===== src/rtl/sigmoid_pkg.sv =====
// -----------------------------------------------------------------------------
// sigmoid_pkg
// Shared definitions for the piecewise-linear sigmoid pipeline:
//   - 2-bit segment encoding produced by the classify half of each lane
//   - segment thresholds and offsets expressed as functions of the number of
//     fractional input bits, so the lane can be re-parameterised
//   - Galois LFSR tap mask and single-step helper used by the optional
//     Bernoulli sampler
// No ports (package).
// -----------------------------------------------------------------------------
package sigmoid_pkg;

    // Segment of |x| selected in S1 and consumed in S2.
    typedef enum logic [1:0] {
        SEG_LO  = 2'd0,     // |x| <  1.0
        SEG_MID = 2'd1,     // 1.0   <= |x| < 2.375
        SEG_HI  = 2'd2,     // 2.375 <= |x| < 5.0
        SEG_SAT = 2'd3      // |x| >= 5.0
    } seg_t;

    // 16-bit right-shifting Galois LFSR, taps 16,14,13,11.
    localparam logic [15:0] LFSR_TAPS = 16'hB400;

    // Thresholds on |x| (inclusive lower bounds), FRAC_W fractional bits.
    function automatic int unsigned thr_sat(input int unsigned frac_w);
        return 32'd5 << frac_w;                 // 5.0
    endfunction

    function automatic int unsigned thr_hi(input int unsigned frac_w);
        return 32'd19 << (frac_w - 3);          // 2.375 = 19/8
    endfunction

    function automatic int unsigned thr_mid(input int unsigned frac_w);
        return 32'd1 << frac_w;                 // 1.0
    endfunction

    // Segment offsets, FRAC_W fractional bits.
    function automatic int unsigned off_hi(input int unsigned frac_w);
        return 32'd27 << (frac_w - 5);          // 0.84375 = 27/32
    endfunction

    function automatic int unsigned off_mid(input int unsigned frac_w);
        return 32'd5 << (frac_w - 3);           // 0.625 = 5/8
    endfunction

    function automatic int unsigned off_lo(input int unsigned frac_w);
        return 32'd1 << (frac_w - 1);           // 0.5
    endfunction

    // One Galois step: shift right, fold the tap mask in when a 1 falls out.
    function automatic logic [15:0] lfsr_step(input logic [15:0] s);
        return (s >> 1) ^ (s[0] ? LFSR_TAPS : 16'h0000);
    endfunction

endpackage


===== src/rtl/sigmoid_pipe_if.sv =====
// -----------------------------------------------------------------------------
// sigmoid_pipe_if
// Valid/ready bundle for the sigmoid pipeline: one input beat of LANES signed
// sums, one output beat of LANES unsigned probabilities plus sample bits.
//   in_valid / in_ready / in_sum            upstream (MAC accumulator) side
//   out_valid / out_ready / out_prob /
//   out_sample                              downstream (writeback) side
// Modports:
//   master - the environment driving sums and consuming probabilities
//   slave  - the sigmoid pipeline itself
// -----------------------------------------------------------------------------
interface sigmoid_pipe_if #(
    parameter int IN_W  = 16,
    parameter int OUT_W = 8,
    parameter int LANES = 4
);
    logic                   in_valid;
    logic                   in_ready;
    logic [LANES*IN_W-1:0]  in_sum;
    logic                   out_valid;
    logic                   out_ready;
    logic [LANES*OUT_W-1:0] out_prob;
    logic [LANES-1:0]       out_sample;

    modport master (
        output in_valid, in_sum, out_ready,
        input  in_ready, out_valid, out_prob, out_sample
    );

    modport slave (
        input  in_valid, in_sum, out_ready,
        output in_ready, out_valid, out_prob, out_sample
    );
endinterface


===== src/rtl/sigmoid_pwl_lane.sv =====
// -----------------------------------------------------------------------------
// sigmoid_pwl_lane
// Purely combinational single-lane piecewise-linear sigmoid, split in two
// halves around the S1 pipeline register owned by the parent:
//   classify half: x -> (s1_sign, s1_abs, s1_seg)
//   eval half    : (s2_sign, s2_abs, s2_seg) -> y
// Ports:
//   x        in  IN_W   signed sum, FRAC_W fractional bits
//   s1_sign  out 1      sign of x
//   s1_abs   out IN_W   |x|, most-negative input saturated to most-positive
//   s1_seg   out seg_t  segment of |x|
//   s2_sign  in  1      registered sign
//   s2_abs   in  IN_W   registered |x|
//   s2_seg   in  seg_t  registered segment
//   y        out OUT_W  unsigned probability, all-ones means 1.0
// -----------------------------------------------------------------------------
module sigmoid_pwl_lane
    import sigmoid_pkg::*;
#(
    parameter int IN_W   = 16,
    parameter int FRAC_W = 8,
    parameter int OUT_W  = 8
) (
    input  logic [IN_W-1:0]  x,
    output logic             s1_sign,
    output logic [IN_W-1:0]  s1_abs,
    output seg_t             s1_seg,
    input  logic             s2_sign,
    input  logic [IN_W-1:0]  s2_abs,
    input  seg_t             s2_seg,
    output logic [OUT_W-1:0] y
);

    // One guard bit above IN_W keeps offset additions and the 1.0 compare
    // free of wrap-around.
    localparam logic [IN_W:0] T_SAT   = (IN_W+1)'(thr_sat(FRAC_W));
    localparam logic [IN_W:0] T_HI    = (IN_W+1)'(thr_hi(FRAC_W));
    localparam logic [IN_W:0] T_MID   = (IN_W+1)'(thr_mid(FRAC_W));
    localparam logic [IN_W:0] OFF_HI  = (IN_W+1)'(off_hi(FRAC_W));
    localparam logic [IN_W:0] OFF_MID = (IN_W+1)'(off_mid(FRAC_W));
    localparam logic [IN_W:0] OFF_LO  = (IN_W+1)'(off_lo(FRAC_W));
    localparam logic [IN_W:0] ONE     = (IN_W+1)'(thr_mid(FRAC_W));

    localparam logic [IN_W-1:0] MOST_NEG = {1'b1, {(IN_W-1){1'b0}}};
    localparam logic [IN_W-1:0] MOST_POS = {1'b0, {(IN_W-1){1'b1}}};

    // Dropping fractional bits from FRAC_W down to OUT_W.
    localparam int SHIFT = FRAC_W - OUT_W;

    // ---------------- classify half (feeds S1) ----------------
    always_comb begin
        s1_sign = x[IN_W-1];
        // -(-2^(IN_W-1)) is not representable; pin it to the largest positive.
        if (x == MOST_NEG) begin
            s1_abs = MOST_POS;
        end else if (s1_sign) begin
            s1_abs = -x;
        end else begin
            s1_abs = x;
        end

        if ({1'b0, s1_abs} >= T_SAT) begin
            s1_seg = SEG_SAT;
        end else if ({1'b0, s1_abs} >= T_HI) begin
            s1_seg = SEG_HI;
        end else if ({1'b0, s1_abs} >= T_MID) begin
            s1_seg = SEG_MID;
        end else begin
            s1_seg = SEG_LO;
        end
    end

    // ---------------- eval half (feeds S2) ----------------
    logic [IN_W:0]    ypos_full;    // y+ at FRAC_W fractional bits
    logic [OUT_W-1:0] ypos_trunc;
    logic [OUT_W-1:0] ypos;

    always_comb begin
        case (s2_seg)
            SEG_HI:  ypos_full = {1'b0, s2_abs >> 5} + OFF_HI;
            SEG_MID: ypos_full = {1'b0, s2_abs >> 3} + OFF_MID;
            SEG_LO:  ypos_full = {1'b0, s2_abs >> 2} + OFF_LO;
            default: ypos_full = ONE;
        endcase
    end

    assign ypos_trunc = ypos_full[SHIFT +: OUT_W];
    // 1.0 itself does not fit in Q0.OUT_W; clamp to all-ones.
    assign ypos       = (ypos_full >= ONE) ? {OUT_W{1'b1}} : ypos_trunc;
    // all-ones minus y+ is a bitwise complement, so the fold can never wrap.
    assign y          = s2_sign ? ~ypos : ypos;

endmodule


===== src/rtl/sigmoid_pipe.sv =====
// -----------------------------------------------------------------------------
// sigmoid_pipe
// Two-stage, LANES-wide piecewise-linear sigmoid between the MAC accumulator
// and the unit-state writeback. S1 holds sign, |x| and segment per lane; S2
// holds the final probability (and optional sample) per lane. All lanes share
// one valid/ready handshake. Latency 2 cycles, throughput 1 beat/cycle, bubbles
// collapse, outputs hold steady while stalled.
// Ports:
//   clk    in  1                rising-edge clock
//   rst_n  in  1                asynchronous active-low reset
//   bus    sigmoid_pipe_if.slave
//          in_valid/in_ready/in_sum (LANES*IN_W, lane i at [i*IN_W +: IN_W])
//          out_valid/out_ready/out_prob (LANES*OUT_W) /out_sample (LANES)
// Build option:
//   SIGMOID_SAMPLE_EN  when defined, a 16-bit Galois LFSR draws one Bernoulli
//                      sample per lane (out_sample[i] = y_i > r_i). Undefined:
//                      no LFSR, out_sample is constant 0.
// -----------------------------------------------------------------------------
module sigmoid_pipe
    import sigmoid_pkg::*;
#(
    parameter int          IN_W      = 16,
    parameter int          FRAC_W    = 8,
    parameter int          OUT_W     = 8,
    parameter int          LANES     = 4,
    parameter logic [15:0] LFSR_SEED = 16'hACE1
) (
    input  logic          clk,
    input  logic          rst_n,
    sigmoid_pipe_if.slave bus
);

    // ---------------- handshake ----------------
    logic s1_valid_reg;
    logic s2_valid_reg;
    logic s2_adv;       // S2 may take a new value this cycle
    logic s1_adv;       // S1 content moves into S2 this cycle
    logic in_ready;
    logic s1_load;      // a new beat is accepted into S1

    assign s2_adv   = ~s2_valid_reg | bus.out_ready;
    assign s1_adv   = s1_valid_reg & s2_adv;
    assign in_ready = ~s1_valid_reg | s2_adv;
    assign s1_load  = bus.in_valid & in_ready;

    assign bus.in_ready  = in_ready;
    assign bus.out_valid = s2_valid_reg;

    always_ff @(posedge clk or negedge rst_n) begin
        if (!rst_n) begin
            s1_valid_reg <= 1'b0;
            s2_valid_reg <= 1'b0;
        end else begin
            if (in_ready) begin
                s1_valid_reg <= bus.in_valid;
            end
            if (s2_adv) begin
                s2_valid_reg <= s1_valid_reg;
            end
        end
    end

    // ---------------- per-lane datapath ----------------
    logic [LANES-1:0][OUT_W-1:0] prob_pack;
    logic [LANES-1:0][OUT_W-1:0] y_pack;

    genvar gi;
    generate
        for (gi = 0; gi < LANES; gi++) begin : g_lane
            logic             sign_next;
            logic [IN_W-1:0]  abs_next;
            seg_t             seg_next;
            logic             sign_reg;
            logic [IN_W-1:0]  abs_reg;
            seg_t             seg_reg;
            logic [OUT_W-1:0] y_next;
            logic [OUT_W-1:0] prob_reg;

            sigmoid_pwl_lane #(
                .IN_W   (IN_W),
                .FRAC_W (FRAC_W),
                .OUT_W  (OUT_W)
            ) u_lane (
                .x       (bus.in_sum[gi*IN_W +: IN_W]),
                .s1_sign (sign_next),
                .s1_abs  (abs_next),
                .s1_seg  (seg_next),
                .s2_sign (sign_reg),
                .s2_abs  (abs_reg),
                .s2_seg  (seg_reg),
                .y       (y_next)
            );

            always_ff @(posedge clk or negedge rst_n) begin
                if (!rst_n) begin
                    sign_reg <= 1'b0;
                    abs_reg  <= '0;
                    seg_reg  <= SEG_LO;
                    prob_reg <= '0;
                end else begin
                    if (s1_load) begin
                        sign_reg <= sign_next;
                        abs_reg  <= abs_next;
                        seg_reg  <= seg_next;
                    end
                    if (s1_adv) begin
                        prob_reg <= y_next;
                    end
                end
            end

            assign prob_pack[gi] = prob_reg;
            assign y_pack[gi]    = y_next;
        end
    endgenerate

    assign bus.out_prob = prob_pack;

`ifdef SIGMOID_SAMPLE_EN
    // ---------------- Bernoulli sampler ----------------
    // The LFSR is unrolled LANES steps per S2 load; lane i draws from the
    // state after step i+1 (chain index gi+1). It only moves when S2 loads,
    // so a stall never changes the drawn sequence.
    logic [15:0]                 lfsr_reg;
    logic [LANES:0][15:0]        lfsr_chain;
    logic [LANES-1:0]            sample_next;
    logic [LANES-1:0]            sample_reg;

    assign lfsr_chain[0] = lfsr_reg;

    generate
        for (gi = 0; gi < LANES; gi++) begin : g_samp
            assign lfsr_chain[gi+1] = lfsr_step(lfsr_chain[gi]);
            assign sample_next[gi]  = (y_pack[gi] > lfsr_chain[gi+1][15 -: OUT_W]);
        end
    endgenerate

    always_ff @(posedge clk or negedge rst_n) begin
        if (!rst_n) begin
            lfsr_reg   <= LFSR_SEED;
            sample_reg <= '0;
        end else if (s1_adv) begin
            lfsr_reg   <= lfsr_chain[LANES];
            sample_reg <= sample_next;
        end
    end

    assign bus.out_sample = sample_reg;
`else
    // The S2 results are only needed for out_prob in this build.
    logic unused_y;
    assign unused_y       = ^y_pack;
    assign bus.out_sample = '0;
`endif

endmodule

===== src/flat_wrapper.sv =====
// flat-port wrapper written by rule: the top's interface ports become plain ports
module sigmoid_pipe_flat import sigmoid_pkg::*;
#(
    parameter int          IN_W      = 16,
    parameter int          FRAC_W    = 8,
    parameter int          OUT_W     = 8,
    parameter int          LANES     = 4,
    parameter logic [15:0] LFSR_SEED = 16'hACE1
)
  (clk, rst_n, bus_in_valid, bus_in_sum, bus_out_ready, bus_in_ready, bus_out_valid, bus_out_prob, bus_out_sample);
  sigmoid_pipe_if #(.IN_W(IN_W), .OUT_W(OUT_W), .LANES(LANES)) bus_i ();
  input  logic clk;
  input  logic rst_n;
  input wire logic [$bits(bus_i.in_valid)-1:0] bus_in_valid;
  input wire logic [$bits(bus_i.in_sum)-1:0] bus_in_sum;
  input wire logic [$bits(bus_i.out_ready)-1:0] bus_out_ready;
  output wire logic [$bits(bus_i.in_ready)-1:0] bus_in_ready;
  output wire logic [$bits(bus_i.out_valid)-1:0] bus_out_valid;
  output wire logic [$bits(bus_i.out_prob)-1:0] bus_out_prob;
  output wire logic [$bits(bus_i.out_sample)-1:0] bus_out_sample;
  assign bus_i.in_valid = bus_in_valid;
  assign bus_i.in_sum = bus_in_sum;
  assign bus_i.out_ready = bus_out_ready;
  assign bus_in_ready = bus_i.in_ready;
  assign bus_out_valid = bus_i.out_valid;
  assign bus_out_prob = bus_i.out_prob;
  assign bus_out_sample = bus_i.out_sample;
  sigmoid_pipe #(.IN_W(IN_W), .FRAC_W(FRAC_W), .OUT_W(OUT_W), .LANES(LANES), .LFSR_SEED(LFSR_SEED)) u_core (.clk(clk), .rst_n(rst_n), .bus(bus_i));
endmodule

===== config.mk =====
export PLATFORM = ihp-sg13g2
export DESIGN_NAME = sigmoid_pipe_flat
export DESIGN_NICKNAME = d
export VERILOG_FILES = /design/src/rtl/sigmoid_pkg.sv /design/src/rtl/sigmoid_pipe_if.sv /design/src/rtl/sigmoid_pwl_lane.sv /design/src/rtl/sigmoid_pipe.sv /design/src/flat_wrapper.sv
export SDC_FILE = /design/constraint.sdc
export NUM_CORES = 1
export LEC_CHECK = 0
export ABC_AREA = 0
export ABC_CLOCK_PERIOD_IN_PS = 3500
export BUFFER_PORTS_ARGS = -buffer_cell sg13g2_buf_2
export CAP_MARGIN = 20
export CORE_MARGIN = 24
export CORE_UTILIZATION = 25
export DETAILED_ROUTE_END_ITERATION = 12
export GPL_TIMING_DRIVEN = 1
export SLEW_MARGIN = 20
export SYNTH_ARGS = -nofsm -noshare
export SYNTH_HDL_FRONTEND = slang
export SYNTH_SLANG_ARGS = --single-unit

===== constraint.sdc =====
create_clock -name clk -period 3.5 [get_ports clk]
set_input_delay 0.175 -clock clk [delete_from_list [all_inputs] [get_ports clk]]
set_output_delay 0.175 -clock clk [all_outputs]
set_load 0.1 [all_outputs]

==> metrics, run 1 <==
outcome=finished with violations; failing checks=fanout limit; Total GRT Usage=4.71%; Vias=6584; largest net degree at the start of global routing=17; CTS HTree Levels=4; Top Metal Used=Metal5; placed insts=1017; Die Height=272 um; CTS Sinks=98; Placed Area=13300 um^2; Metal4 routed WL=327 um; origin of the critical flop-to-flop path=u_core.s1_valid_reg$_DFFE_PN0P_; post-CTS sizing=0; largest fanout on the critical path=8; pre-CTS WS=1.86 ns; Area Overhead vs Synth=13.1%; Worst path top cell family by delay=buffers and inverters; Num CTS Buffers=17; root buf cell=buf_8; CP max stage delay=0.21 ns; Pins Over Slew Limit=0; Final ANT Viol Nets=0; most frequent cells in the layout=146 x o21ai_1, 102 x buf_2, 98 x dfrbpq_1, 95 x nand2_1, 73 x inv_1; Die X=272 um; buffer and inverter count on the worst path=4; final setup vio count=0; Via-to-Cell Ratio=6.28; simple-gate share of the synthesized area=25.4%; compound-cell area share of the yosys netlist=20.7%; worst skew pair latency=0.31 ns; iteration-0 DRC count of the detailed router=327; setup TNS=0 ns; routability cong.=0.523; final core utilization=28.9%; Post-Syn Area=12500 um^2; worst-path cell chain=nand3b_1, nand2_1, buf_1, buf_1, buf_1, buf_1, a22oi_1; hold buffers post-CTS=0; Tap Cells=0; maxcap violations=0; global-route wire length before repair=40600 um; Die ar.=73700 um^2; xor/xnor share of the synthesized area=6.74%; P_leak=2230 nW; Synth area leaders=dfrbpq_1 38%, o21ai_1 11%, nand2_1 5.5%; commonest non-fill, non-tap cell in the layout=o21ai_1; WL final=26600 um; cell taking the most area after synthesis=dfrbpq_1; Worst Setup Start Kind=flip-flop; Pwr Total=3.60 mW; class of the worst hold path=in2reg; Top Ports=106; Avg Cell Area, Syn=13.4 um^2; Final Cycle Share=42.7%; largest family of logic cells by synthesized area=simple AND/OR/NAND/NOR gates; Seq cells post-synth=98; Netlist cell types=31; Top FF cell, synth=dfrbpq_1; n_diodes=0; RSZ-0062 raised after global routing=no; clk buf depth=2; crit path kind=reg2reg; hold wc startpoint=bus_in_valid; Metal2 Routed Length=14300 um; Setup Buffers After CTS=0; initial antenna violation count=0; Pwr Density=255 nW/um^2; CTS tree=built; max-fanout violation count=1; FMAX=670 MHz; worst setup margin=2.01 ns; Hold Slack=0.0594 ns; vias in the first global route=6554; final hold viol count=0; final cell count without fillers=1048; core area=48900 um^2; Worst Tran Pin Value=0.562 ns; Slowest-stage cell, CP=nand2_1; Setup Skew=0.0103 ns; DR pass1 iterations=4; Initial Utilization=25.5%; mux cell area share after synthesis=1.02%; CP required=3.67 ns; GRT Residual Overflow=0; ratio of cells with drive above 1 in the final layout=12.1%; FP Rows=58; register area share after synthesis=38.4%; critical path capture point type=flip-flop; critical path arrival=1.66 ns; Ys Warns=1; nets=1104; clock slew at reported path FFs=0.03 ns; Metal3 wire length=12000 um; slew margin rel.=77.6%; most used cell, CP=buf_1; DRC Markers=0; # port buffers=101; Worst VDD drop=0.00669 V; Critical Path Source=u_core.s1_valid_reg$_DFFE_PN0P_; Final Cell Area=14100 um^2; max reg flops=52; Synth top area share=38.4%; Mapped Cells=929; Final min period=1.49 ns; DPL Wire Length=21800 um; Routed WL per cell=25.3 um
-- power breakdown --
part	internal (mW)	switching (mW)
clock	0.697	0.350
sequential	1.71	0.0774
combinational	0.216	0.555
-- worst register-to-register path, delay by kind of cell, from the launching register on --
kind                   cells  stage delay [ns]
DFF                        1             0.19
and+or+nand+nor            2             0.38
buffers and inverters      4             0.70
AOI/OAI and AO/OA          1             0.09
-- area by class of cell --
| class | instances | area [um^2] |
|---|---|---|
| Timing Repair Buffer | 172 | 1430 |
| Tie cell | 4 | 29.0 |
| Fill cell | 3365 | 34800 |
| Multi-Input combinational cell | 684 | 6720 |
| Clock inverter | 14 | 76.2 |
| Clock buffer | 17 | 749 |
| Sequential cell | 98 | 4800 |
| Inverter | 59 | 321 |
-- logic make-up (layout without fill, tap and decap cells) --
group | count (synthesis) | after routing
AOI/OAI and AO/OA | 264 | 264
DFF | 98 | 98
and+or+nand+nor | 355 | 355
xor gates and xnor gates | 58 | 58
other | 1 | 4
muxes | 7 | 7
buffers and inverters | 146 | 262
-- path summary, 6_finish.rpt --
| path | end | slack (ns) | cells after the start |
|---|---|---|---|
| min reg2reg | u_core.g_lane[2].prob_reg[0]$_DFFE_PN0P_ | 0.28 | 2 |
| max reg2reg | u_core.g_lane[1].abs_reg[5]$_DFFE_PN0P_ | 2.01 | 7 |
| min | u_core.s1_valid_reg$_DFFE_PN0P_ | 0.06 | 2 |
| min in group asynchronous | u_core.g_lane[0].seg_reg[0]$_DFFE_PN0P_ | 0.11 | 1 |
| max in group asynchronous | u_core.g_lane[1].abs_reg[5]$_DFFE_PN0P_ | 2.56 | 5 |
| max | u_core.g_lane[1].abs_reg[5]$_DFFE_PN0P_ | 2.01 | 7 |
-- cells in the mapped netlist, drive strengths merged (7+ instances only) --
cell type	n
o21ai	146
dfrbpq	98
nand2	95
buf	87
nor2	66
inv	59
a21oi	55
xnor2	45
a22oi	35
nor3	32
nand2b	30
nand3	30
nor4	19
nor2b	17
a21o	16
and2	16
xor2	13
a221oi	12
nand4	12
or2	11
mux2	7
nand3b	7
-- metal layers --
metal | vias up | GRT usage, %
Metal1 | 3485 | -
Metal2 | 3006 | 11.5
Metal3 | 91 | 7.68
Metal4 | 2 | 0
Metal5 | - | 0
Note: power is estimated with default switching activity, not from simulation.
==> run 2: changes to the inputs <==
- ABC_AREA: 0 -> 1
- ABC_CLOCK_PERIOD_IN_PS: 3500 -> 1500
- clock period: 3.5 -> 1.5 ns (I/O delays scaled with it)
==> run 2 against run 1 <==
The run still ends with fanout limit unresolved; worst hold slack worse by 0.012 ns; critical path depth up 1; sequential power up 150%; wire length down 9.3%; clock skew down 0.0013 ns; global-route usage about the same; combinational power rose to 3.1 times the previous value; clock power up 130%; setup slack worse by 1.8 ns; core utilization up 2.4 points; via count down 12%.
==> metrics, run 2 <==
outcome=finished with violations; failing checks=fanout limit; critical path capture point type=flip-flop; top cells by count, synth=148 x nand2_1, 100 x inv_1, 98 x dfrbpq_1; Synth top area share=42.5%; Psw=2.80 mW; Setup Skew=0.00902 ns; Netlist cell types=32; commonest non-fill, non-tap cell in the layout=nand2_1; power share of the clock group=26.3%; cell taking the most area after synthesis=dfrbpq_1; FP Rows=55; DR pass1 iterations=5; core area=44100 um^2; Tap Cells=0; routability cong.=0.528; # port buffers=101; Comb power frac=26.0%; GRT Residual Overflow=0; CP max stage delay=0.27 ns; Num CTS Buffers=17; Worst Tran Pin Value=0.284 ns; Metal2 Routed Length=13100 um; ratio of cells with drive above 1 in the final layout=15.7%; critical path arrival=1.50 ns; final core utilization=31.3%; max-fanout violation count=1; Sw Ratio=30.3%; Worst Setup Start Kind=flip-flop; Top FF cell, synth=dfrbpq_1; max reg flops=52; largest fanout on the critical path=5; Metal4 routed WL=146 um; Ys Warns=1; DPL Wire Length=20200 um; Pwr Density=669 nW/um^2; worst-path cell chain=inv_1, nor2_1, inv_1, a221oi_1, and2_1, nand2_1, xnor2_1, o21ai_1; clk buf depth=2; Final ANT Viol Nets=0; iteration-0 DRC count of the detailed router=217; pre-CTS WS=-0.104 ns; Avg Cell Area, Syn=13.8 um^2; fillers=2972; root buf cell=buf_8; most frequent cells in the layout=147 x nand2_1, 127 x buf_1, 114 x inv_1, 107 x buf_2, 97 x dfrbpq_1; Die X=260 um; worst setup margin=0.164 ns; CP required=1.67 ns; Final Cycle Share=89.0%; maxcap violations=0; Metal3 wire length=10900 um; register area share after synthesis=42.5%; Seq cells post-synth=98; Synth area leaders=dfrbpq_1 43%, nand2_1 9.5%, xnor2_1 7.6%; most frequent cell after synthesis=nand2_1; Post-Syn Area=11300 um^2; Hold Slack=0.0477 ns; DRC Markers=0; RSZ-0062 raised after global routing=no; P_leak=1960 nW; Vias=5824; final hold viol count=0; CTS HTree Levels=4; slew margin rel.=88.7%; CTS Sinks=98; largest net degree at the start of global routing=17; CTS tree=built; setup TNS=0 ns; Worst VDD drop=0.0103 V; Pins Over Slew Limit=0; class of the worst hold path=in2reg; most used cell, CP=inv_1; Initial Utilization=25.6%; Cell Int Power=6.44 mW; Die Height=260 um; Via-to-Cell Ratio=5.52; Final min period=1.34 ns; Seq pwr share=47.7%; Area Overhead vs Synth=22.3%; clock slew at reported path FFs=0.03 ns; Total GRT Usage=4.69%; FMAX=749 MHz; global-route wire length before repair=37600 um; Routed WL per cell=22.8 um; nets=1112; worst skew pair latency=0.30 ns; Slowest-stage cell, CP=a221oi_1; n_diodes=0; Mapped Cells=820; WL final=24100 um; crit path kind=reg2reg; initial antenna violation count=0; Die ar.=67800 um^2; Top Ports=106; final setup vio count=0; vias in the first global route=6081
## run 2: changes by cell type in the layout (fill, tap and decap cells not counted), sizes merged, moves of 11 or more
cell | before | now
nor2 | 66 | 110
buf | 189 | 252
nand2 | 95 | 162
inv | 73 | 114
nor3 | 32 | 14
nand2b | 30 | 2
a21o | 16 | 4
xnor2 | 45 | 59
o21ai | 146 | 75
nor4 | 19 | 2
a21oi | 55 | 44
or2 | 11 | 0
nand3 | 30 | 13
## run 2: layout make-up
cell class	instances	area [um^2]	share of cell area, %
repair buffers	236	1930	14.0
multi-input cells	587	5670	41.1
flip-flops and latches	98	4800	34.8
inverters	100	544	3.94
tie cells	4	29.0	0.210
clock inverters	14	76.2	0.552
clock buffers	17	749	5.43
## run 2: kinds of logic (layout without fill, tap and decap cells)
group | Yosys count | in the layout | synth area share [%]
XOR/XNOR | 70 | 70 | 9.00
multiplexers | 7 | 7 | 1.13
flip-flops | 98 | 98 | 42.5
AO/OA/AOI/OAI | 175 | 175 | 15.8
other | 1 | 4 | 0.0643
buffers and inverters | 134 | 367 | 7.24
AND/OR/NAND/NOR | 335 | 335 | 24.2
## run 2: power by group through the flow
stage | sequential (mW) | combinational [mW] | clock [mW]
2_1_floorplan | 5.33 | 0.817 | 0
3_3_place_gp | 4.43 | 2.42 | 0
3_5_place_dp | 4.44 | 2.43 | 0
4_1_cts | 4.41 | 2.44 | 2.48
5_1_grt | 4.46 | 2.60 | 2.59
6_report | 4.40 | 2.40 | 2.43
## run 2: per-stage QoR
stage	cell area (um^2)	std cells	power (mW)
3_3_place_gp	12900	1023	6.84
3_5_place_dp	12900	1023	6.87
5_1_grt	13800	1056	9.65
6_report	13800	1056	9.24
2_1_floorplan	11300	823	6.15
4_1_cts	13800	1055	9.34
## run 2: per-layer routing
layer	global-route usage [%]	share of wire (%)
Metal5	0	0
Metal4	0	0.61
Metal3	7.95	45
Metal2	11.1	54
## run 2: what timing repair did
item / in CTS / in global routing
hold endpoints to repair: 1 / 0
setup buffers: 0 / 1
endpoints found under the setup margin: 0 / 5
hold buffers: 1 / 0
gates resized for setup: 0 / 2
## run 2: worst paths after layout
kind | to | slack, ns | cells after the start | start
worst max-delay path | u_core.g_lane[1].prob_reg[5]$_DFFE_PN0P_ | 0.16 | 8 | u_core.g_lane[1].seg_reg[1]$_DFFE_PN0P_
worst min-delay path | u_core.g_lane[3].abs_reg[8]$_DFFE_PN0P_ | 0.05 | 3 | bus_in_sum[56]
worst max register to register | u_core.g_lane[1].prob_reg[5]$_DFFE_PN0P_ | 0.16 | 8 | u_core.g_lane[1].seg_reg[1]$_DFFE_PN0P_
worst min register to register | u_core.g_lane[1].sign_reg$_DFFE_PN0P_ | 0.29 | 2 | u_core.g_lane[1].sign_reg$_DFFE_PN0P_
max in group asynchronous | u_core.g_lane[1].abs_reg[8]$_DFFE_PN0P_ | 1.03 | 3 | rst_n
min in group asynchronous | u_core.g_lane[2].prob_reg[0]$_DFFE_PN0P_ | 0.15 | 2 | rst_n
## run 2: critical path, delay by kind of cell, from the launching register on
family | cells | cell delay (ns)
flip-flops | 1 | 0.22
AO/OA/AOI/OAI | 2 | 0.35
buffers and inverters | 2 | 0.14
AND/OR/NAND/NOR | 3 | 0.39
XOR/XNOR | 1 | 0.10
